## config.mk

```make
export PLATFORM = asap7
export DESIGN_NAME = multicycle_ctrl
export DESIGN_NICKNAME = d
export VERILOG_FILES = /design/src/rtl/mc_pkg.sv /design/src/rtl/mc_wait_cnt.sv /design/src/rtl/multicycle_ctrl.sv
export SDC_FILE = /design/constraint.sdc
export NUM_CORES = 1
export LEC_CHECK = 0
export ABC_AREA = 0
export ABC_CLOCK_PERIOD_IN_PS = 410
export BUFFER_PORTS_ARGS = -buffer_cell BUFx3_ASAP7_75t_R
export CORE_MARGIN = 1.2
export CORE_UTILIZATION = 55
export CORNER = TC
export DETAILED_ROUTE_END_ITERATION = 12
export PLACE_DENSITY = 0.91
export SYNTH_ARGS = -nofsm -noshare
export SYNTH_HDL_FRONTEND = slang
export SYNTH_SLANG_ARGS = --single-unit
```

## constraint.sdc

```tcl
# times in ps, capacitances in fF
create_clock -name clock -period 410 [get_ports clock]
set_input_delay 61.5 -clock clock [delete_from_list [all_inputs] [get_ports clock]]
set_output_delay 61.5 -clock clock [all_outputs]
set_load 10 [all_outputs]
```

## src/rtl/mc_pkg.sv

```systemverilog
// Shared encodings for the multicycle MIPS-subset controller.
// States, opcode/funct constants, datapath mux codes and the control bundle.
package mc_pkg;

  typedef enum logic [4:0] {
    S_RST, S_FETCH, S_FWAIT, S_IRLD, S_DECODE,
    S_EXEC_R, S_WB_R, S_EXEC_I, S_WB_I,
    S_ADDR, S_MRD, S_MWAIT, S_MLD, S_WB_L, S_MWR,
    S_BRANCH, S_JUMP, S_HALT, S_EXC, S_EXCJ
  } state_t;

  localparam logic [5:0] OP_R     = 6'b000000;
  localparam logic [5:0] OP_J     = 6'b000010;
  localparam logic [5:0] OP_BEQ   = 6'b000100;
  localparam logic [5:0] OP_BNE   = 6'b000101;
  localparam logic [5:0] OP_ADDI  = 6'b001000;
  localparam logic [5:0] OP_ADDIU = 6'b001001;
  localparam logic [5:0] OP_LW    = 6'b100011;
  localparam logic [5:0] OP_SW    = 6'b101011;

  localparam logic [5:0] FN_ADD   = 6'b100000;
  localparam logic [5:0] FN_SUB   = 6'b100010;
  localparam logic [5:0] FN_AND   = 6'b100100;
  localparam logic [5:0] FN_BREAK = 6'b001101;

  localparam logic [2:0] ALU_ADD   = 3'd0;
  localparam logic [2:0] ALU_SUB   = 3'd1;
  localparam logic [2:0] ALU_AND   = 3'd2;
  localparam logic [2:0] ALU_PASSB = 3'd3;

  localparam logic [1:0] PCS_ALU    = 2'd0;
  localparam logic [1:0] PCS_ALUOUT = 2'd1;
  localparam logic [1:0] PCS_JUMP   = 2'd2;
  localparam logic [1:0] PCS_EXC    = 2'd3;

  localparam logic [1:0] SRCA_PC  = 2'd0;
  localparam logic [1:0] SRCA_A   = 2'd1;
  localparam logic [1:0] SRCB_B   = 2'd0;
  localparam logic [1:0] SRCB_4   = 2'd1;
  localparam logic [1:0] SRCB_IMM = 2'd2;
  localparam logic [1:0] SRCB_BR  = 2'd3;

  localparam logic [1:0] EXC_ILL = 2'd0;
  localparam logic [1:0] EXC_OVF = 2'd1;

  typedef struct packed {
    logic       pc_write;
    logic       pc_write_cond;
    logic       branch_ne;
    logic [1:0] iord;
    logic       mem_wr;
    logic       ir_write;
    logic       mdr_write;
    logic       a_write;
    logic       b_write;
    logic       reg_write;
    logic [1:0] reg_dst;
    logic [1:0] mem_to_reg;
    logic [1:0] alu_src_a;
    logic [1:0] alu_src_b;
    logic [2:0] alu_op;
    logic       aluout_write;
    logic [1:0] pc_source;
    logic       epc_write;
    logic [1:0] exc_sel;
  } ctl_t;

endpackage

```

## src/rtl/mc_wait_cnt.sv

```systemverilog
// Loadable down-counter timing memory wait states.
// done flags an empty counter; last flags the final decrement.
module mc_wait_cnt #(
  parameter int MAX = 2
) (
  input  logic clock,
  input  logic reset,
  input  logic load,
  input  logic dec,
  output logic done,
  output logic last
);

  localparam int CW = (MAX > 0) ? $clog2(MAX + 1) : 1;

  logic [CW-1:0] cnt;

  always_ff @(posedge clock or negedge reset) begin
    if (!reset) begin
      cnt <= '0;
    end else if (load) begin
      cnt <= CW'(MAX);
    end else if (dec && !done) begin
      cnt <= cnt - 1'b1;
    end
  end

  assign done = (cnt == '0);
  assign last = (cnt == CW'(1));

endmodule

```

## src/rtl/multicycle_ctrl.sv

```systemverilog
// Multicycle MIPS-subset control FSM with memory waits and exceptions.
// Outputs are registered from the next state so they always track state.
module multicycle_ctrl
  import mc_pkg::*;
#(
  parameter int MEM_WAIT = 2,
  parameter int OVF_TRAP = 1,
  parameter int ST_W     = 5
) (
  input  logic            clock,
  input  logic            reset,
  input  logic [5:0]      opcode,
  input  logic [5:0]      funct,
  input  logic            overflow,
  output logic            pc_write,
  output logic            pc_write_cond,
  output logic            branch_ne,
  output logic [1:0]      iord,
  output logic            mem_wr,
  output logic            ir_write,
  output logic            mdr_write,
  output logic            a_write,
  output logic            b_write,
  output logic            reg_write,
  output logic [1:0]      reg_dst,
  output logic [1:0]      mem_to_reg,
  output logic [1:0]      alu_src_a,
  output logic [1:0]      alu_src_b,
  output logic [2:0]      alu_op,
  output logic            aluout_write,
  output logic [1:0]      pc_source,
  output logic            epc_write,
  output logic [1:0]      exc_sel,
  output logic [ST_W-1:0] state
);

  state_t st, ns;
  ctl_t ctl, nx;
  logic [2:0] r_aop, n_aop;
  logic [1:0] r_exc, n_exc;
  logic r_bne, n_bne;
  logic r_chk, n_chk;
  logic r_lw, n_lw;
  logic ld, dec, done, last, trap;

  mc_wait_cnt #(.MAX(MEM_WAIT)) u_wait (
    .clock(clock),
    .reset(reset),
    .load(ld),
    .dec(dec),
    .done(done),
    .last(last)
  );

  assign trap = (OVF_TRAP != 0) && r_chk && overflow;

  always_comb begin
    ns = st;
    n_aop = r_aop;
    n_exc = r_exc;
    n_bne = r_bne;
    n_chk = r_chk;
    n_lw = r_lw;
    ld = 1'b0;
    dec = 1'b0;
    unique case (st)
      S_RST: ns = S_FETCH;
      S_FETCH: begin
        ld = 1'b1;
        ns = (MEM_WAIT == 0) ? S_IRLD : S_FWAIT;
      end
      S_FWAIT: begin
        dec = 1'b1;
        if (last || done) ns = S_IRLD;
      end
      S_IRLD: ns = S_DECODE;
      S_DECODE: begin
        n_chk = 1'b0;
        n_exc = EXC_ILL;
        ns = S_EXC;
        case (opcode)
          OP_R: begin
            case (funct)
              FN_ADD: begin
                ns = S_EXEC_R; n_aop = ALU_ADD; n_chk = 1'b1;
              end
              FN_SUB: begin
                ns = S_EXEC_R; n_aop = ALU_SUB; n_chk = 1'b1;
              end
              FN_AND: begin
                ns = S_EXEC_R; n_aop = ALU_AND;
              end
              FN_BREAK: ns = S_HALT;
              default: ns = S_EXC;
            endcase
          end
          OP_ADDI: begin
            ns = S_EXEC_I; n_chk = 1'b1;
          end
          OP_ADDIU: ns = S_EXEC_I;
          OP_LW: begin
            ns = S_ADDR; n_lw = 1'b1;
          end
          OP_SW: begin
            ns = S_ADDR; n_lw = 1'b0;
          end
          OP_BEQ: begin
            ns = S_BRANCH; n_bne = 1'b0;
          end
          OP_BNE: begin
            ns = S_BRANCH; n_bne = 1'b1;
          end
          OP_J: ns = S_JUMP;
          default: ns = S_EXC;
        endcase
      end
      S_EXEC_R, S_EXEC_I: begin
        if (trap) begin
          ns = S_EXC; n_exc = EXC_OVF;
        end else begin
          ns = (st == S_EXEC_R) ? S_WB_R : S_WB_I;
        end
      end
      S_ADDR: ns = r_lw ? S_MRD : S_MWR;
      S_MRD: begin
        ld = 1'b1;
        ns = (MEM_WAIT == 0) ? S_MLD : S_MWAIT;
      end
      S_MWAIT: begin
        dec = 1'b1;
        if (last || done) ns = S_MLD;
      end
      S_MLD: ns = S_WB_L;
      S_EXC: ns = S_EXCJ;
      S_HALT: ns = S_HALT;
      S_WB_R, S_WB_I, S_WB_L, S_MWR,
      S_BRANCH, S_JUMP, S_EXCJ: ns = S_FETCH;
      default: ns = S_RST;
    endcase
  end

  always_comb begin
    nx = '0;
    unique case (ns)
      S_FETCH: begin
        nx.pc_write = 1'b1;
        nx.alu_src_b = SRCB_4;
        nx.pc_source = PCS_ALU;
      end
      S_IRLD: nx.ir_write = 1'b1;
      S_DECODE: begin
        nx.a_write = 1'b1;
        nx.b_write = 1'b1;
        nx.alu_src_b = SRCB_BR;
        nx.aluout_write = 1'b1;
      end
      S_EXEC_R: begin
        nx.alu_src_a = SRCA_A;
        nx.alu_src_b = SRCB_B;
        nx.alu_op = n_aop;
        nx.aluout_write = 1'b1;
      end
      S_EXEC_I, S_ADDR: begin
        nx.alu_src_a = SRCA_A;
        nx.alu_src_b = SRCB_IMM;
        nx.aluout_write = 1'b1;
      end
      S_WB_R: begin
        nx.reg_write = 1'b1;
        nx.reg_dst = 2'd1;
      end
      S_WB_I: nx.reg_write = 1'b1;
      S_MRD: nx.iord = 2'd1;
      S_MLD: nx.mdr_write = 1'b1;
      S_WB_L: begin
        nx.reg_write = 1'b1;
        nx.mem_to_reg = 2'd1;
      end
      S_MWR: begin
        nx.iord = 2'd1;
        nx.mem_wr = 1'b1;
      end
      S_BRANCH: begin
        nx.alu_src_a = SRCA_A;
        nx.alu_op = ALU_SUB;
        nx.pc_write_cond = 1'b1;
        nx.pc_source = PCS_ALUOUT;
        nx.branch_ne = n_bne;
      end
      S_JUMP: begin
        nx.pc_write = 1'b1;
        nx.pc_source = PCS_JUMP;
      end
      S_EXC: begin
        nx.epc_write = 1'b1;
        nx.alu_src_b = SRCB_4;
        nx.alu_op = ALU_SUB;
        nx.exc_sel = n_exc;
      end
      S_EXCJ: begin
        nx.pc_write = 1'b1;
        nx.pc_source = PCS_EXC;
        nx.exc_sel = n_exc;
      end
      default: nx = '0;
    endcase
  end

  always_ff @(posedge clock or negedge reset) begin
    if (!reset) begin
      st <= S_RST;
      ctl <= '0;
      r_aop <= '0;
      r_exc <= '0;
      r_bne <= 1'b0;
      r_chk <= 1'b0;
      r_lw <= 1'b0;
    end else begin
      st <= ns;
      ctl <= nx;
      r_aop <= n_aop;
      r_exc <= n_exc;
      r_bne <= n_bne;
      r_chk <= n_chk;
      r_lw <= n_lw;
    end
  end

  assign pc_write      = ctl.pc_write;
  assign pc_write_cond = ctl.pc_write_cond;
  assign branch_ne     = ctl.branch_ne;
  assign iord          = ctl.iord;
  assign mem_wr        = ctl.mem_wr;
  assign ir_write      = ctl.ir_write;
  assign mdr_write     = ctl.mdr_write;
  assign a_write       = ctl.a_write;
  assign b_write       = ctl.b_write;
  assign reg_write     = ctl.reg_write;
  assign reg_dst       = ctl.reg_dst;
  assign mem_to_reg    = ctl.mem_to_reg;
  assign alu_src_a     = ctl.alu_src_a;
  assign alu_src_b     = ctl.alu_src_b;
  assign alu_op        = ctl.alu_op;
  assign aluout_write  = ctl.aluout_write;
  assign pc_source     = ctl.pc_source;
  assign epc_write     = ctl.epc_write;
  assign exc_sel       = ctl.exc_sel;
  assign state         = ST_W'(st);

endmodule
```

## asap7_excerpts/config.mk

```make
# From asap7/config.mk (excerpt)
# A value set with ?= is a default, which the design's own settings replace.
export DONT_USE_CELLS          = *x1p*_ASAP7* *xp*_ASAP7*
export DONT_USE_CELLS          += SDF* ICG*
export MIN_ROUTING_LAYER       ?= M2
export MIN_CLK_ROUTING_LAYER   ?= M4
export MAX_ROUTING_LAYER       ?= M7
```

## asap7_excerpts/tech.lef

```lef
# From asap7/lef/asap7_tech_1x_201209.lef (excerpt)
LAYER M2
  TYPE ROUTING ;
  DIRECTION HORIZONTAL ;
  WIDTH 0.018 ;
  PITCH 0.045 0.036 ;
END M2
LAYER M3
  TYPE ROUTING ;
  DIRECTION VERTICAL ;
  PITCH 0.036 ;
  WIDTH 0.018 ;
END M3
LAYER M4
  TYPE ROUTING ;
  DIRECTION HORIZONTAL ;
  PITCH 0.048 ;
  WIDTH 0.024 ;
END M4
LAYER M5
  TYPE ROUTING ;
  DIRECTION VERTICAL ;
  PITCH 0.048 ;
  WIDTH 0.024 ;
END M5
LAYER M6
  TYPE ROUTING ;
  DIRECTION HORIZONTAL ;
  PITCH 0.064 ;
  WIDTH 0.032 ;
END M6
LAYER M7
  TYPE ROUTING ;
  DIRECTION VERTICAL ;
  PITCH 0.064 ;
  WIDTH 0.032 ;
  TYPE ROUTING ;
  DIRECTION VERTICAL ;
END M7
# From asap7/lef/asap7sc7p5t_28_R_1x_220121a.lef (excerpt)
SITE asap7sc7p5t
  CLASS CORE ;
  SIZE 0.054 BY 0.270 ;
END asap7sc7p5t
```

## asap7_excerpts/setRC.tcl

```tcl
# From asap7/setRC.tcl (excerpt)
# Resistance in kohm and capacitance in fF, per um of wire. Final timing uses extracted values instead.
set_layer_rc -layer M2 -resistance 4.62311E-02 -capacitance 1.84542E-01
set_layer_rc -layer M3 -resistance 3.63251E-02 -capacitance 1.53955E-01
set_layer_rc -layer M4 -resistance 2.03083E-02 -capacitance 1.89434E-01
set_layer_rc -layer M5 -resistance 1.93005E-02 -capacitance 1.71593E-01
set_layer_rc -layer M6 -resistance 1.18619E-02 -capacitance 1.76146E-01
set_layer_rc -layer M7 -resistance 1.25311E-02 -capacitance 1.47030E-01
set_wire_rc -signal -resistance 3.23151E-02 -capacitance 1.73323E-01
set_wire_rc -clock -resistance 5.13971E-02 -capacitance 1.44549E-01
```

## asap7_excerpts/cells.lib

```liberty
/* Excerpt of the cell library that the flow read, with its values unchanged. It holds, for a
   selection of cell families, the type with the most total area after synthesis (run 1). Some cells
   of the worst setup path after synthesis (run 1) are included. Some of that path's arcs have their
   delay table, with only the index points near the path's slews and loads. All files have the units
   and conditions of the first. Everything else is left out. */
/* asap7/lib/NLDM/asap7sc7p5t_AO_RVT_TT_nldm_211120.lib.gz */
library (asap7sc7p5t_AO_RVT_TT_nldm_211120) {
  delay_model : table_lookup;
  capacitive_load_unit (1,ff);
  leakage_power_unit : "1pW";
  time_unit : "1ps";
  voltage_unit : "1V";
  nom_temperature : 25;
  nom_voltage : 0.7;
  operating_conditions (PVT_0P7V_25C) {
    process : 1;
    temperature : 25;
    voltage : 0.7;
  }
  lu_table_template (delay_template_7x7_x1) {
    variable_1 : input_net_transition;
    variable_2 : total_output_net_capacitance;
  }
  cell (AOI211x1_ASAP7_75t_R) {
    area : 0.17496;
    pin (Y) {
      direction : output;
      function : "(!A1 * !B * !C) + (!A2 * !B * !C)";
      max_capacitance : 46.08;
      timing () {
        related_pin : "A2";
        timing_sense : negative_unate;
        timing_type : combinational;
        cell_rise (delay_template_7x7_x1) {
          index_1 ("10, 20");
          index_2 ("1.44, 2.88, 5.76");
          values ( \
            "18.7541, 27.1934, 43.895", \
            "20.8567, 29.3555, 46.1201" \
          );
        }
      }
    }
    pin (A1) {
      direction : input;
      capacitance : 0.821352;
    }
    pin (A2) {
      direction : input;
      capacitance : 0.905058;
    }
    pin (B) {
      direction : input;
      capacitance : 0.880672;
    }
    pin (C) {
      direction : input;
      capacitance : 0.96419;
    }
  }
}
/* asap7/lib/NLDM/asap7sc7p5t_INVBUF_RVT_TT_nldm_220122.lib.gz */
library (asap7sc7p5t_INVBUF_RVT_TT_nldm_211120) {
  lu_table_template (delay_template_7x7_x1) {
    variable_1 : input_net_transition;
    variable_2 : total_output_net_capacitance;
  }
  cell (INVx1_ASAP7_75t_R) {
    area : 0.04374;
    leakage_power () {
      value : 51.1588;
    }
    pin (Y) {
      direction : output;
      function : "!A";
      max_capacitance : 46.08;
      timing () {
        related_pin : "A";
        timing_sense : negative_unate;
        timing_type : combinational;
        cell_fall (delay_template_7x7_x1) {
          index_1 ("20, 40");
          index_2 ("5.76, 11.52, 23.04, 46.08");
          values ( \
            "27.697, 46.399, 83.5346, 158.105", \
            "35.049, 53.655, 90.7296, 165.181" \
          );
        }
      }
    }
    pin (A) {
      direction : input;
      capacitance : 0.619928;
    }
  }
}
/* asap7/lib/NLDM/asap7sc7p5t_SEQ_RVT_TT_nldm_220123.lib */
library (asap7sc7p5t_SEQ_RVT_TT_nldm_220123) {
  lu_table_template (delay_template_7x7) {
    variable_1 : input_net_transition;
    variable_2 : total_output_net_capacitance;
  }
  cell (DFFASRHQNx1_ASAP7_75t_R) {
    area : 0.37908;
    leakage_power () {
      value : 288.555;
    }
    pin (QN) {
      direction : output;
      function : "IQN";
      max_capacitance : 46.08;
      timing () {
        related_pin : "CLK";
        timing_sense : non_unate;
        timing_type : rising_edge;
        cell_rise (delay_template_7x7) {
          index_1 ("5, 10");
          index_2 ("0.72, 1.44, 2.88");
          values ( \
            "51.286, 56.4726, 65.0016", \
            "53.0107, 58.1956, 66.7304" \
          );
        }
      }
    }
    pin (CLK) {
      direction : input;
      capacitance : 0.462899;
    }
    pin (D) {
      direction : input;
      capacitance : 0.561679;
    }
    pin (RESETN) {
      direction : input;
      capacitance : 0.73979;
    }
    pin (SETN) {
      direction : input;
      capacitance : 1.07945;
    }
    ff (IQN,IQNN) {
      clear : "!SETN";
      clocked_on : "CLK";
      next_state : "!D";
      preset : "!RESETN";
    }
  }
}
/* asap7/lib/NLDM/asap7sc7p5t_SIMPLE_RVT_TT_nldm_211120.lib.gz */
library (asap7sc7p5t_SIMPLE_RVT_TT_nldm_211120) {
  lu_table_template (delay_template_7x7_x1) {
    variable_1 : input_net_transition;
    variable_2 : total_output_net_capacitance;
  }
  cell (AND2x2_ASAP7_75t_R) {
    area : 0.08748;
    leakage_power () {
      value : 149.786;
    }
    pin (Y) {
      direction : output;
      function : "(A * B)";
      max_capacitance : 92.16;
      timing () {
        related_pin : "B";
        timing_sense : positive_unate;
        timing_type : combinational;
        cell_rise (delay_template_7x7_x1) {
          index_1 ("10, 20, 40");
          index_2 ("1.44, 2.88");
          values ( \
            "21.042, 24.6474", \
            "24.0901, 27.6689", \
            "29.1856, 32.8519" \
          );
        }
      }
    }
    pin (A) {
      direction : input;
      capacitance : 0.483326;
    }
    pin (B) {
      direction : input;
      capacitance : 0.526322;
    }
  }
  cell (NAND2x2_ASAP7_75t_R) {
    area : 0.1458;
    pin (Y) {
      direction : output;
      function : "(!A) + (!B)";
      max_capacitance : 92.16;
      timing () {
        related_pin : "B";
        timing_sense : negative_unate;
        timing_type : combinational;
        cell_fall (delay_template_7x7_x1) {
          index_1 ("40, 80");
          index_2 ("1.44, 2.88");
          values ( \
            "13.0418, 17.0663", \
            "16.1875, 21.5632" \
          );
        }
      }
    }
    pin (A) {
      direction : input;
      capacitance : 1.92205;
    }
    pin (B) {
      direction : input;
      capacitance : 2.03952;
    }
  }
  cell (OR3x1_ASAP7_75t_R) {
    area : 0.08748;
    leakage_power () {
      value : 98.7865;
    }
    pin (Y) {
      direction : output;
      function : "(A) + (B) + (C)";
      max_capacitance : 46.08;
    }
    pin (A) {
      direction : input;
      capacitance : 0.591509;
    }
    pin (B) {
      direction : input;
      capacitance : 0.553062;
    }
    pin (C) {
      direction : input;
      capacitance : 0.553348;
    }
  }
}
```

After elaboration in Yosys (flattened, before gate mapping)
Cells that the tools add are included.
W data, S select, Z words.
{"block": "totals", "regBits": 43, "inputBits": 15, "output_inout_bits": 33, "elab_cells": 141}
{"block": "classes", "n_addsub": 1, "eq_ne": 47, "mux": 39, "n_reduce_logical": 28}
{"cell": "$eq A5 B4 Y1 const B", "n": 15}
{"cell": "$pmux W5 S12", "n": 1}
{"cell": "$eq A5 B3 Y1 const B", "n": 8}
{"cell": "$eq A5 B5 Y1 const B", "n": 7}
{"cell": "$eq A6 B6 Y1 const B", "n": 5}
{"cell": "$pmux W5 S5", "n": 1}
{"cell": "$reduce_or A2 Y1", "n": 12}
{"cell": "$eq A6 B4 Y1 const B", "n": 3}
{"cell": "$eq A5 B2 Y1 const B", "n": 3}
{"cell": "$mux W1", "n": 15}
{"cell": "$mux W5", "n": 3}
{"cell": "$eq A6 B3 Y1 const B", "n": 2}
{"cell": "$mux W2", "n": 6}
{"cell": "$pmux W2 S3", "n": 2}
{"cell": "$eq A5 B1 Y1 const B", "n": 2}
{"cell": "$pmux W5 S2", "n": 1}
{"cell": "$mux W3", "n": 3}
{"cell": "$pmux W3 S3", "n": 1}
{"cell": "$reduce_or A3 Y1", "n": 3}
{"cell": "$reduce_or A4 Y1", "n": 2}
{"cell": "$reduce_or A8 Y1", "n": 1}
{"cell": "$eq A6 B2 Y1 const B", "n": 1}
{"cell": "$logic_not A6 Y1", "n": 1}
{"cell": "$pmux W1 S2", "n": 3}
{"cell": "12 further kinds", "n": 14}

Logic depth before layout (Yosys ltp)
Gate-level depths: netlist (run 1).
{"block": "depth", "depth_word": 8, "depth_mapped": 9, "mapped_depth_nobuf": 7}

By module
A second synthesis (run 1) with hierarchy kept.
{"block": "unflattened", "hier_cells": 207, "hier_area_um2": 27.454}
{"module": "multicycle_ctrl", "n_inst": 1, "cells_per_inst": 196, "area_each_um2": 25.923, "seq_area_each_um2": 11.751}
{"module": "mc_wait_cnt", "n_inst": 1, "cells_per_inst": 11, "area_each_um2": 1.531, "seq_area_each_um2": 0.758}

Worst setup path after synthesis (run 1)
No wires, ideal clock.
{"block": "synth_timing", "path_kind": "reg-to-reg", "start": "register st[1] (netlist: state[1])", "end": "register ctl, in the netlist pc_source[1]", "setup_time_ps": 18.8, "arrival_time_ps": 292.7, "required_time_ps": 391.2, "path_slack_ps": 98.5, "path_stages_with_launch": 8, "path_buffers": 0, "synth_period_minus_slack_ps": 311.5, "cell_sequence": "DFFASRHQNx1 > INVx1 > AND2x2 > AO222x2 > AOI211x1 > NAND2x2 > XNOR2x2 > AND2x2"}
{"element": "start, declared", "line_no": "multicycle_ctrl.sv:37", "source": "state_t st, ns;"}
{"element": "start signal, assigned", "line_no": "multicycle_ctrl.sv:219", "source": "st <= ns;"}
{"element": "end signal, assigned", "line_no": "multicycle_ctrl.sv:220", "source": "ctl <= nx;"}
{"element": "end, declared", "line_no": "multicycle_ctrl.sv:38", "source": "ctl_t ctl, nx;"}

The excerpt's cells in the synthesized netlist (run 1)
{"cell_type": "DFFASRHQNx1", "n": 33, "total_area_um2": 12.510}
{"cell_type": "INVx1", "n": 36, "total_area_um2": 1.575}
{"cell_type": "OR3x1", "n": 14, "total_area_um2": 1.225}
{"cell_type": "AND2x2", "n": 12, "total_area_um2": 1.050}
{"cell_type": "AOI211x1", "n": 2, "total_area_um2": 0.350}
{"cell_type": "NAND2x2", "n": 1, "total_area_um2": 0.146}
{"cell_type": "other types (33)", "n": 107, "total_area_um2": 11.095}
{"cell_type": "total", "n": 205, "total_area_um2": 27.950}

Cell delays on the worst setup path before layout (run 1)
No wires, ideal clock.
{"block": "synth_launch", "path_kind": "reg-to-reg", "launch_clk_at_ps": 0.0}
{"cell_type": "DFFASRHQNx1", "pins": "CLK->QN", "edge_in_out": "rise->rise", "input_transition_ps": 0.0, "output_load_fF": 1.77, "cell_delay_ps": 56.7}
{"cell_type": "INVx1", "pins": "A->Y", "edge_in_out": "rise->fall", "input_transition_ps": 29.3, "output_load_fF": 11.52, "cell_delay_ps": 49.8}
{"cell_type": "AND2x2", "pins": "A->Y", "edge_in_out": "fall->fall", "input_transition_ps": 79.3, "output_load_fF": 2.59, "cell_delay_ps": 44.6}
{"cell_type": "AO222x2", "pins": "C1->Y", "edge_in_out": "fall->fall", "input_transition_ps": 16.1, "output_load_fF": 0.91, "cell_delay_ps": 40.8}
{"cell_type": "AOI211x1", "pins": "A2->Y", "edge_in_out": "fall->rise", "input_transition_ps": 13.8, "output_load_fF": 2.93, "cell_delay_ps": 28.3}
{"cell_type": "NAND2x2", "pins": "B->Y", "edge_in_out": "rise->fall", "input_transition_ps": 46.7, "output_load_fF": 2.71, "cell_delay_ps": 17.3}
{"cell_type": "XNOR2x2", "pins": "A->Y", "edge_in_out": "fall->rise", "input_transition_ps": 20.4, "output_load_fF": 2.21, "cell_delay_ps": 34.6}
{"cell_type": "AND2x2", "pins": "B->Y", "edge_in_out": "rise->rise", "input_transition_ps": 15.9, "output_load_fF": 0.56, "cell_delay_ps": 20.7}
{"block": "synth_path_end", "arrival_time_ps": 292.7, "required_time_ps": 391.2, "path_slack_ps": 98.5}

==> run_results.csv, run 1 <==
group,metric,value,unit
clock_network,clock_sink_count,33,
global_route,grt_max_degree,34,
critical_path,startpoint_class_of_the_critical_path,"flip-flop",
global_route,first_global_vias,1802,
critical_path,worst_ep_arrival_time,395,ps
floorplanning,die_h,9.53,um
global_route,grt_usage,7.20,%
drt,firstDrtPassIters,3,
timing,slew_viol_final,0,
clock_network,cts-buffers-inserted,5,
clock_network,postCtsSetupRepairBufs,0,
power,net_sw_share,48.9,%
finish,drive_gt1_share,33.1,%
clock_network,ctsHtreeMaxLevel,2,
clock_network,cts_tree,"done",
drt,drt-vias-per-instance,6.29,
critical_path,timing.critical_path.to_type,"flip-flop",
power,comb_power_share,59.9,%
timing,worst_slack,63.1,ps
drt,vias,2045,
clock_network,cts-resized-gates,0,
hold_path,hold_path_class,"input pin to asynchronous set/reset pin",
finish,most-common-layout-cells,"BUFx3_ASAP7_75t_R (42), INVx1_ASAP7_75t_R (36), DFFASRHQNx1_ASAP7_75t_R (33), TIEHIx1_ASAP7_75t_R (33), OR3x1_ASAP7_75t_R (14)",
floorplanning,placementRows,25,
drt,routed_wire_length_per_instance,1.59,um
place,place_ws,72.8,ps
timing,fin_tns_setup,0,ps
drt,final_antenna_net_count,0,
flow_run,maxCapViolCount,0,
timing,grt_setup_unrepaired,"no",
yosys,netlist.top_cell.by_area,"DFFASRHQNx1_ASAP7_75t_R",
clock_network,clock_tree.buffer_depth,2,
finish,largest_register_ffs,5,
timing,timing.final.setup_violations,0,
drt,wl_m2,169,um
yosys,post-synth-top-area-fraction,44.8,%
finish,mostFrequentLayoutCell,"BUFx3_ASAP7_75t_R",
finish,layout.nets,289,
clock_network,clock_pin_slew_on_the_worst_setup_and_hold_paths,32,ps
global_route,grt.busiest_layer,"M2",
global_route,gr-usage-m2,14.5,%
yosys,yosys_most_used_dff,"DFFASRHQNx1_ASAP7_75t_R",
yosys,number_of_synthesis_warnings,1,
timing,worst_slew_margin_rel,57.3,%
power,sequentialPowerShare,27.5,%
floorplanning,floorplan.die_area,90.8,um^2
timing,worstMarginPinSlew,137,ps
global_route,grt.overflow.total,0,
timing,final.setup_skew,4.64,ps
yosys,synthCells,205,
critical_path,critical_path_class,"flip-flop to flip-flop",
power,internal-power,0.275,mW
floorplanning,pin_count,48,
status,outcome,"finished, final reports clean",
timing,fmaxAchievable,2880,MHz
drt,detail_route.drc_violations,0,
power,clock_power_share,12.6,%
global_route,grt_use_m3,14.3,%
yosys,ys_seq_area_share,44.8,%
clock_network,clockRootBuffer,"BUFx2_ASAP7_75t_R",
drt,detail_route.wirelength,518,um
place,place.gp.congestion,0.496,
floorplanning,chipWidth,9.53,um
timing,fin_crit_sh,84.6,%
clock_network,cts.hold.buffers_added,0,
drt,routed_length_on_m3,249,um
critical_path,worst_path_fanout_max,18,
power,leakagePower,25.0,nW
place,port-buffer-count,42,
floorplanning,starting_density_of_the_core,58.5,%
yosys,average_cell_area_after_synthesis,0.136,um^2
yosys,fraction_of_registers_with_async_set_reset,100,%
critical_path,cp.required,458,ps
global_route,global_route_wire_length_before_repair,824,um
clock_network,worstSkewPairLatency,53,ps
global_route,grt_util_m4,3.11,%
floorplanning,core_area,47.7,um^2
drt,drt_first_iter_violations,85,
power,powerDensity,15900,nW/um^2
power,net_switching_power_of_the_design,0.263,mW
yosys,synth-seq-cells,33,
yosys,post_synth_instance_area,28.0,um^2
power,vdd_ir_drop_max,4.21,mV
timing,hold_violations,0,
place,hpwlAfterDp,398,um
yosys,post_synth_main_area_contributors,"DFFASRHQNx1_ASAP7_75t_R (45%), INVx1_ASAP7_75t_R (5.6%), OR3x1_ASAP7_75t_R (4.4%)",
yosys,netlist-cell-type-count,39,
drt,m4_length,71,um
finish,area_growth_syn_to_layout,21.2,%
finish,insertedDiodeCount,0,
timing,finalCriticalPeriod,347,ps
-- power groups by stage --
stage | Clock (mW) | Sequential, mW | Combinational, mW
final | 0.0677 | 0.148 | 0.322
after global routing | 0.0714 | 0.150 | 0.335
after CTS | 0.0682 | 0.147 | 0.321
after detailed placement | 0 | 0.150 | 0.320
after global placement | 0 | 0.149 | 0.318
after floorplan | 0 | 0.126 | 0.308
-- critical path, stage by stage (launching register included) --
cell                     delay, ps
DFFASRHQNx1_ASAP7_75t_R        117
INVx2_ASAP7_75t_R               43
AND4x2_ASAP7_75t_R              61
OAI21x1_ASAP7_75t_R             26
NAND2x2_ASAP7_75t_R             23
XNOR2x2_ASAP7_75t_R             44
AO21x1_ASAP7_75t_R              23
-- cell families after synthesis --
| family | Yosys count | share of synthesized area (%) |
|---|---|---|
| xor gates and xnor gates | 4 | 2.30 |
| buffers and inverters | 55 | 12.2 |
| AOI/OAI and AO/OA | 36 | 14.9 |
| DFF | 33 | 44.8 |
| and+or+nand+nor | 75 | 25.6 |
| other | 2 | 0.313 |
-- cell type report --
cell class	count	area (um^2)
Tie cell	38	1.66
Tap cell	50	1.46
Clock buffer	8	0.846
Fill cell	268	13.9
Timing Repair Buffer	42	3.67
Inverter	39	1.78
Multi-Input combinational cell	115	12.0
Sequential cell	33	12.5
-- cell usage after synthesis, types with 4 or more instances --
| cell | count |
|---|---|
| INVx1_ASAP7_75t_R | 36 |
| DFFASRHQNx1_ASAP7_75t_R | 33 |
| AND2x2_ASAP7_75t_R | 12 |
| AND3x1_ASAP7_75t_R | 12 |
| NAND2x1_ASAP7_75t_R | 6 |
| AND4x1_ASAP7_75t_R | 7 |
| OR3x1_ASAP7_75t_R | 14 |
| BUFx2_ASAP7_75t_R | 7 |
| OA211x2_ASAP7_75t_R | 5 |
| BUFx3_ASAP7_75t_R | 4 |
| OAI21x1_ASAP7_75t_R | 4 |
| OA21x2_ASAP7_75t_R | 8 |
| NOR2x1_ASAP7_75t_R | 8 |
| AO21x1_ASAP7_75t_R | 9 |
-- per-stage QoR --
| stage | utilization, % | cells | hold slack, ps | total power, mW | instance area [um^2] |
|---|---|---|---|---|---|
| finish | 71.0 | 325 | 11.2 | 0.538 | 33.9 |
| CTS | 71.0 | 325 | 15.1 | 0.537 | 33.9 |
| detailed placement | 69.2 | 317 | 56.6 | 0.470 | 33.0 |
| global placement | 69.2 | 317 | 56.8 | 0.467 | 33.0 |
| global route | 71.0 | 325 | 9.68 | 0.557 | 33.9 |
| floorplan | - | 241 | 40.3 | 0.434 | 29.5 |
-- worst paths after layout --
kind / start / to / slack, ps / cells past startpoint
worst max-delay path: state[2] / aluout_write / 63 / 6
worst min-delay path: reset / u_wait.cnt[0] / 11 / 1
worst max register to register: state[2] / aluout_write / 63 / 6
worst min register to register: r_exc[0] / r_exc[0] / 56 / 1
max in group asynchronous: reset / r_exc[1] / 362 / 1
min in group clock: funct[2] / alu_op[1] / 20 / 2
-- routing by layer --
layer | vias up | share of wire (%)
M4 | 38 | 14
M7 | - | 0
M2 | 1064 | 33
M1 | 774 | -
M6 | 0 | 0
M5 | 0 | 5.4
M3 | 169 | 48
Power figures use the tool's default switching activity.
==> run 2: changes to the inputs <==
--- a/config.mk
+++ b/config.mk
@@ -5,14 +5,14 @@
 export SDC_FILE = /design/constraint.sdc
 export NUM_CORES = 1
 export LEC_CHECK = 0
-export ABC_AREA = 0
-export ABC_CLOCK_PERIOD_IN_PS = 410
+export ABC_AREA = 1
+export ABC_CLOCK_PERIOD_IN_PS = 330
 export BUFFER_PORTS_ARGS = -buffer_cell BUFx3_ASAP7_75t_R
 export CORE_MARGIN = 1.2
-export CORE_UTILIZATION = 55
+export CORE_UTILIZATION = 57
 export CORNER = TC
 export DETAILED_ROUTE_END_ITERATION = 12
-export PLACE_DENSITY = 0.91
+export PLACE_DENSITY = 0.92
 export SYNTH_ARGS = -nofsm -noshare
 export SYNTH_HDL_FRONTEND = slang
 export SYNTH_SLANG_ARGS = --single-unit
==> constraint.sdc (replaced) <==
# times in ps, capacitances in fF
create_clock -name clock -period 330 [get_ports clock]
set_input_delay 49.5 -clock clock [delete_from_list [all_inputs] [get_ports clock]]
set_output_delay 49.5 -clock clock [all_outputs]
set_load 10 [all_outputs]
==> run 2 against run 1 <==
  * Sequential power decreased by 9%
  * Clock skew up 1.3 ps
  * Die area up 15%
  * Area after synthesis grew 25%
  * Largest power group unchanged
==> run_results.csv, run 2 <==
group,metric,value,unit
floorplanning,starting_density_of_the_core,59.3,%
status,outcome,"finished, final reports clean",
global_route,first_global_vias,2188,
power,sequentialPowerShare,18.9,%
floorplanning,die_h,10.2,um
critical_path,timing.rr.end,"alu_op[0]",
timing,final.setup_skew,5.95,ps
global_route,grt_usage,7.64,%
clock_network,cts-buffers-inserted,5,
critical_path,cp.required,368,ps
drt,detail_route.wirelength,608,um
finish,area_growth_syn_to_layout,18.2,%
critical_path,reg2reg_depth,11,
yosys,dominant_cell_by_count_in_the_synthesized_netlist,"INVx1_ASAP7_75t_R",
finish,drive_gt1_share,30.1,%
drt,firstDrtPassIters,2,
finish,layout.nets,349,
hold_path,hold_path_class,"input pin to asynchronous set/reset pin",
yosys,post_synth_main_area_contributors,"DFFASRHQNx1_ASAP7_75t_R (36%), NOR2x1_ASAP7_75t_R (7.8%), NAND2x1_ASAP7_75t_R (7.3%)",
critical_path,worst_ep_arrival_time,355,ps
yosys,synthCells,256,
timing,worstMarginPinSlew,97.7,ps
yosys,netlist_top_cells_count,"INVx1_ASAP7_75t_R (42), DFFASRHQNx1_ASAP7_75t_R (33), NOR2x1_ASAP7_75t_R (31)",
critical_path,timing.critical_path.to_type,"flip-flop",
floorplanning,chipWidth,10.2,um
timing,finalCriticalPeriod,317,ps
finish,insertedDiodeCount,0,
finish,largest_register_ffs,5,
drt,routed_length_on_m3,315,um
floorplanning,pin_count,48,
timing,fin_tns_setup,0,ps
drt,detail_route.drc_violations,0,
place,place_ws,16.0,ps
yosys,yosys_most_used_dff,"DFFASRHQNx1_ASAP7_75t_R",
global_route,grt_max_degree,34,
clock_network,ctsHtreeMaxLevel,2,
yosys,synth-seq-cells,33,
place,port-buffer-count,42,
critical_path,r2r_setup_slack,13,ps
global_route,global_route_wire_length_before_repair,992,um
power,clock_power_share,9.1,%
yosys,ys_seq_area_share,35.9,%
critical_path,startpoint_class_of_the_critical_path,"flip-flop",
finish,total_of_fill_cells_in_the_finished_design,317,
critical_path,critical_path_class,"flip-flop to flip-flop",
power,vdd_ir_drop_max,4.17,mV
timing,worst_slack,13.1,ps
yosys,netlist-cell-type-count,33,
timing,worst_slew_margin_rel,69.5,%
drt,final_antenna_net_count,0,
power,internal-power,0.301,mW
yosys,number_of_synthesis_warnings,1,
floorplanning,placementRows,28,
clock_network,clock_pin_slew_on_the_worst_setup_and_hold_paths,34,ps
drt,drt_first_iter_violations,28,
flow_run,maxCapViolCount,0,
critical_path,worst_path_fanout_max,6,
clock_network,clockRootBuffer,"BUFx2_ASAP7_75t_R",
yosys,fraction_of_registers_with_async_set_reset,100,%
clock_network,worstSkewPairLatency,55,ps
power,powerDensity,17400,nW/um^2
timing,hold_violations,0,
clock_network,cts_tree,"done",
timing,slew_viol_final,0,
floorplanning,core_area,58.8,um^2
yosys,average_cell_area_after_synthesis,0.136,um^2
drt,routed_wire_length_per_instance,1.55,um
critical_path,r2r_start,"state[0]",
power,comb_power_share,72.0,%
clock_network,clock_tree.buffer_depth,2,
drt,wl_m2,192,um
power,leakagePower,31.0,nW
global_route,grt.overflow.total,0,
yosys,post_synth_instance_area,34.8,um^2
power,net_sw_share,57.9,%
finish,mostFrequentLayoutCell,"BUFx3_ASAP7_75t_R",
drt,vias,2241,
timing,grt_setup_unrepaired,"no",
place,hpwlAfterDp,523,um
place,place.gp.congestion,0.560,
floorplanning,floorplan.die_area,104,um^2
yosys,netlist.top_cell.by_area,"DFFASRHQNx1_ASAP7_75t_R",
clock_network,cts.hold.buffers_added,0,
timing,fmaxAchievable,3160,MHz
clock_network,clock_sink_count,33,
timing,fin_crit_sh,96.0,%
yosys,post-synth-top-area-fraction,35.9,%
timing,timing.final.setup_violations,0,
finish,most-common-layout-cells,"BUFx3_ASAP7_75t_R (47), INVx1_ASAP7_75t_R (42), DFFASRHQNx1_ASAP7_75t_R (33), TIEHIx1_ASAP7_75t_R (33), NOR2x1_ASAP7_75t_R (31)",
drt,m4_length,76,um
drt,drt-vias-per-instance,5.73,
power,net_switching_power_of_the_design,0.414,mW
==> run 2: cell count changes in the layout (fill, tap and decap cells not counted), moves of 6 or more <==
cell and change:
NOR2x2_ASAP7_75t_R +7, AND2x2_ASAP7_75t_R -6, NAND3x1_ASAP7_75t_R +10, INVx1_ASAP7_75t_R +6, OR3x1_ASAP7_75t_R -11, AND4x1_ASAP7_75t_R -6
NOR2x1_ASAP7_75t_R +23, NAND2x1_ASAP7_75t_R +23, NAND2x2_ASAP7_75t_R +7
==> run 2: worst max-delay path by stage <==
stage                         from         to  depth (start not counted)
after CTS                 state[4]  alu_op[0]                         10
after global routing      state[0]  alu_op[0]                         11
final                     state[0]  alu_op[0]                         11
after detailed placement  state[0]  alu_op[0]                         11
after floorplan           state[4]  alu_op[0]                         11
after global placement    state[0]  alu_op[0]                         11
==> run 2: kinds of logic after synthesis <==
family / Yosys count / share of synthesized area (%)
flops: 33 / 35.9
buf+inv: 66 / 13.4
compound gates: 29 / 9.25
simple gates: 126 / 41.2
other cells: 2 / 0.251
==> run 2: per-stage QoR <==
step / total power, mW / util (%) / hold WS, ps / std cells / area, um^2
final: 0.715 / 70.0 / 0.0716 / 391 / 41.2
after global placement: 0.646 / 68.8 / 56.3 / 382 / 40.4
after floorplan: 0.596 / - / 28.3 / 292 / 36.4
after CTS: 0.715 / 69.9 / 1.61 / 390 / 41.1
after global routing: 0.739 / 70.0 / 1.28 / 391 / 41.2
after detailed placement: 0.651 / 68.8 / 57.2 / 382 / 40.4
==> run 2: area by class of cell <==
type	count	area, um^2	area share (%)
Tap cell	56	1.63	3.97
Inverter	52	2.74	6.66
Clock buffer	5	0.365	0.885
Tie cell	38	1.66	4.04
Sequential cell	33	12.5	30.4
Timing Repair Buffer	49	4.40	10.7
Clock inverter	3	0.262	0.637
Multi-Input combinational cell	155	17.6	42.7
==> run 2: critical path: stages (launching register included) <==
cell	delay [ps]
DFFASRHQNx1_ASAP7_75t_R	61
BUFx3_ASAP7_75t_R	35
NOR2x1_ASAP7_75t_R	27
INVx1_ASAP7_75t_R	22
NOR2x1_ASAP7_75t_R	22
NAND2x1_ASAP7_75t_R	17
NAND2x2_ASAP7_75t_R	18
NOR2x2_ASAP7_75t_R	14
NAND3x2_ASAP7_75t_R	20
AND3x2_ASAP7_75t_R	39
NOR2x2_ASAP7_75t_R	14
NAND2x2_ASAP7_75t_R	12
==> run 2: per-layer routing <==
metal | GRT usage [%] | up-vias | part of all wire (%)
M7 | 0 | - | 0
M6 | 0 | 0 | 0
M5 | 2.89 | 0 | 3.9
M4 | 2.83 | 22 | 13
M3 | 16.1 | 150 | 52
M2 | 15.3 | 1181 | 32
M1 | - | 888 | -
==> run 2: timing repair <==
| action | in CTS | in global routing |
|---|---|---|
| setup buffers | 0 | 1 |
| setup endpoints to repair | 0 | 1 |
| gates resized for setup | 0 | 1 |
==> run 2: power groups by stage <==
stage	Sequential [mW]	Clock, mW	Combinational [mW]
floorplan	0.141	0	0.456
global placement	0.138	0	0.509
detailed placement	0.138	0	0.513
CTS	0.135	0.0657	0.514
global route	0.136	0.0687	0.535
finish	0.135	0.0654	0.514
==> run 3: changes to the inputs <==
--- a/config.mk
+++ b/config.mk
@@ -13,6 +13,7 @@
 export CORNER = TC
 export DETAILED_ROUTE_END_ITERATION = 12
 export PLACE_DENSITY = 0.92
+export SETUP_SLACK_MARGIN = 20.0
 export SYNTH_ARGS = -nofsm -noshare
 export SYNTH_HDL_FRONTEND = slang
 export SYNTH_SLANG_ARGS = --single-unit
==> run 3 against run 2 <==
  * Fmax increased by 0.16%
  * Register-to-register slack about the same
  * Global-route usage increased by 0.23 points
  * Clock power increased by 6.1%
  * First-iteration DRC count increased by 86%
  * Via count increased by 4.1%
  * Worst hold slack improved by 1.5 ps
  * Die area unchanged
  * Sequential power about the same
  * Sequential cell count unchanged
  * Sequential share of layout area decreased by 1.0 points
  * Cell area increased by 3.5%
  * Critical endpoint unchanged
==> run_results.csv, run 3 (same netlist as run 2, synthesis figures left out) <==
group,metric,value,unit
status,outcome,"finished, final reports clean",
power,net_switching_power_of_the_design,0.427,mW
timing,worst_slack,13.6,ps
clock_network,clock_pin_slew_on_the_worst_setup_and_hold_paths,31,ps
floorplanning,core_area,58.8,um^2
hold_path,hold_path_class,"input pin to asynchronous set/reset pin",
finish,layout.nets,357,
global_route,grt_max_degree,34,
finish,insertedDiodeCount,0,
floorplanning,chipWidth,10.2,um
timing,hold_violations,0,
place,place_ws,4.80,ps
timing,finalCriticalPeriod,316,ps
power,net_sw_share,55.9,%
finish,area_growth_syn_to_layout,22.3,%
timing,fin_crit_sh,95.9,%
global_route,first_global_vias,2236,
global_route,global_route_wire_length_before_repair,1030,um
drt,firstDrtPassIters,4,
clock_network,worstSkewPairLatency,52,ps
timing,final.setup_skew,4.22,ps
floorplanning,floorplan.die_area,104,um^2
place,placedCellCount,382,
timing,slew_viol_final,0,
drt,drt_first_iter_violations,52,
clock_network,clock_tree.buffer_depth,2,
finish,largest_register_ffs,5,
drt,final_antenna_net_count,0,
place,place.gp.congestion,0.551,
critical_path,cp.required,366,ps
power,sequentialPowerShare,18.1,%
critical_path,startpoint_class_of_the_critical_path,"flip-flop",
timing,worst_slew_margin_rel,69.1,%
clock_network,cts-buffers-inserted,5,
place,port-buffer-count,42,
power,leakagePower,33.0,nW
clock_network,ctsHtreeMaxLevel,2,
finish,most-common-layout-cells,"BUFx3_ASAP7_75t_R (53), INVx1_ASAP7_75t_R (41), DFFASRHQNx1_ASAP7_75t_R (33), TIEHIx1_ASAP7_75t_R (33), NOR2x1_ASAP7_75t_R (29)",
drt,detail_route.wirelength,628,um
critical_path,worstSetupStartpoint,"state[0]",
global_route,grt.overflow.total,0,
place,hpwlAfterDp,506,um
critical_path,worst_path_fanout_max,5,
drt,drt-vias-per-instance,5.86,
clock_network,cts_tree,"done",
power,powerDensity,17900,nW/um^2
finish,drive_gt1_share,33.3,%
drt,detail_route.drc_violations,0,
critical_path,r2r_start,"state[0]",
floorplanning,die_h,10.2,um
critical_path,worst_ep_arrival_time,352,ps
timing,timing.final.setup_violations,0,
power,internal-power,0.338,mW
clock_network,clockRootBuffer,"BUFx2_ASAP7_75t_R",
finish,finish.utilization,72.5,%
timing,grt_setup_unrepaired,"yes",
finish,mostFrequentLayoutCell,"BUFx3_ASAP7_75t_R",
power,comb_power_share,72.8,%
power,clock_power_share,9.1,%
floorplanning,starting_density_of_the_core,59.3,%
timing,fmaxAchievable,3160,MHz
critical_path,timing.critical_path.to_type,"flip-flop",
floorplanning,pin_count,48,
finish,post_layout_nonfiller_instances,398,
drt,routed_wire_length_per_instance,1.58,um
clock_network,cts.hold.buffers_added,0,
timing,fin_tns_setup,0,ps
floorplanning,placementRows,28,
drt,vias,2332,
timing,worstMarginPinSlew,98.7,ps
flow_run,maxCapViolCount,0,
power,vdd_ir_drop_max,5.00,mV
global_route,grt_usage,7.87,%
critical_path,critical_path_class,"flip-flop to flip-flop",
clock_network,clock_sink_count,33,
==> run 3: timing repair <==
action	4_1_cts	5_1_grt
resized for setup	6	3
hold endpoints to repair	0	0
pin swaps	6	7
endpoints found under the setup margin	6	8
setup buffers	5	4
==> run 3: final cells by class <==
cell class	count	area (um^2)
clock buffer	6	0.569
tap	56	1.63
timing repair buffer	57	5.19
multi-input combinational	155	18.0
sequential	33	12.5
inverter	52	3.00
clock inverter	1	0.0729
tie	38	1.66
fill	264	16.2
==> run 3: power groups by stage <==
stage / clock, mW / combinational (mW) / sequential, mW
after floorplan: 0 / 0.458 / 0.140
after global placement: 0 / 0.506 / 0.141
after detailed placement: 0 / 0.510 / 0.142
after CTS: 0.0691 / 0.543 / 0.139
after global routing: 0.0724 / 0.578 / 0.140
final: 0.0694 / 0.557 / 0.138
==> run 3: layer usage <==
layer | vias to the layer above | part of all wire, % | wire (um) | GRT usage (%)
M7 | - | 0 | 0 | 0
M6 | 0 | 0 | 0 | 0
M5 | 0 | 5.1 | 32 | 3.31
M4 | 35 | 12 | 73 | 2.51
M3 | 159 | 50 | 315 | 16.4
M2 | 1236 | 33 | 207 | 16.2
M1 | 902 | - | - | -
==> run 3: stage by stage <==
step	instance area [um^2]	power (mW)	hold WS, ps
finish	42.6	0.765	1.55
global route	42.6	0.791	0.0516
CTS	42.2	0.751	3.93
detailed placement	40.8	0.652	57.9
global placement	40.8	0.647	56.1
floorplan	36.6	0.598	28.3
==> run 3: worst paths after layout <==
check                                     end  slack [ps]  cells past startpoint
worst max-delay path                alu_op[0]          14                     11
worst max register to register      alu_op[0]          14                     11
worst min register to register           r_lw          56                      1
worst min-delay path            pc_write_cond           2                      1
min in group clock                  branch_ne          14                      2
max in group asynchronous            state[2]         298                      1
==> run 3: worst max-delay path, stage by stage, from the launching register on <==
cell and delay (ps):
DFFASRHQNx1_ASAP7_75t_R 86, BUFx6f_ASAP7_75t_R 34, INVx8_ASAP7_75t_R 11, NAND2x2_ASAP7_75t_R 14, NOR2x2_ASAP7_75t_R 18, OAI21x1_ASAP7_75t_R 16
NAND2x1_ASAP7_75t_R 19, NOR2x2_ASAP7_75t_R 16, NAND3x2_ASAP7_75t_R 22, AND3x4_ASAP7_75t_R 36, NOR2x2_ASAP7_75t_R 12, NAND2x2_ASAP7_75t_R 12
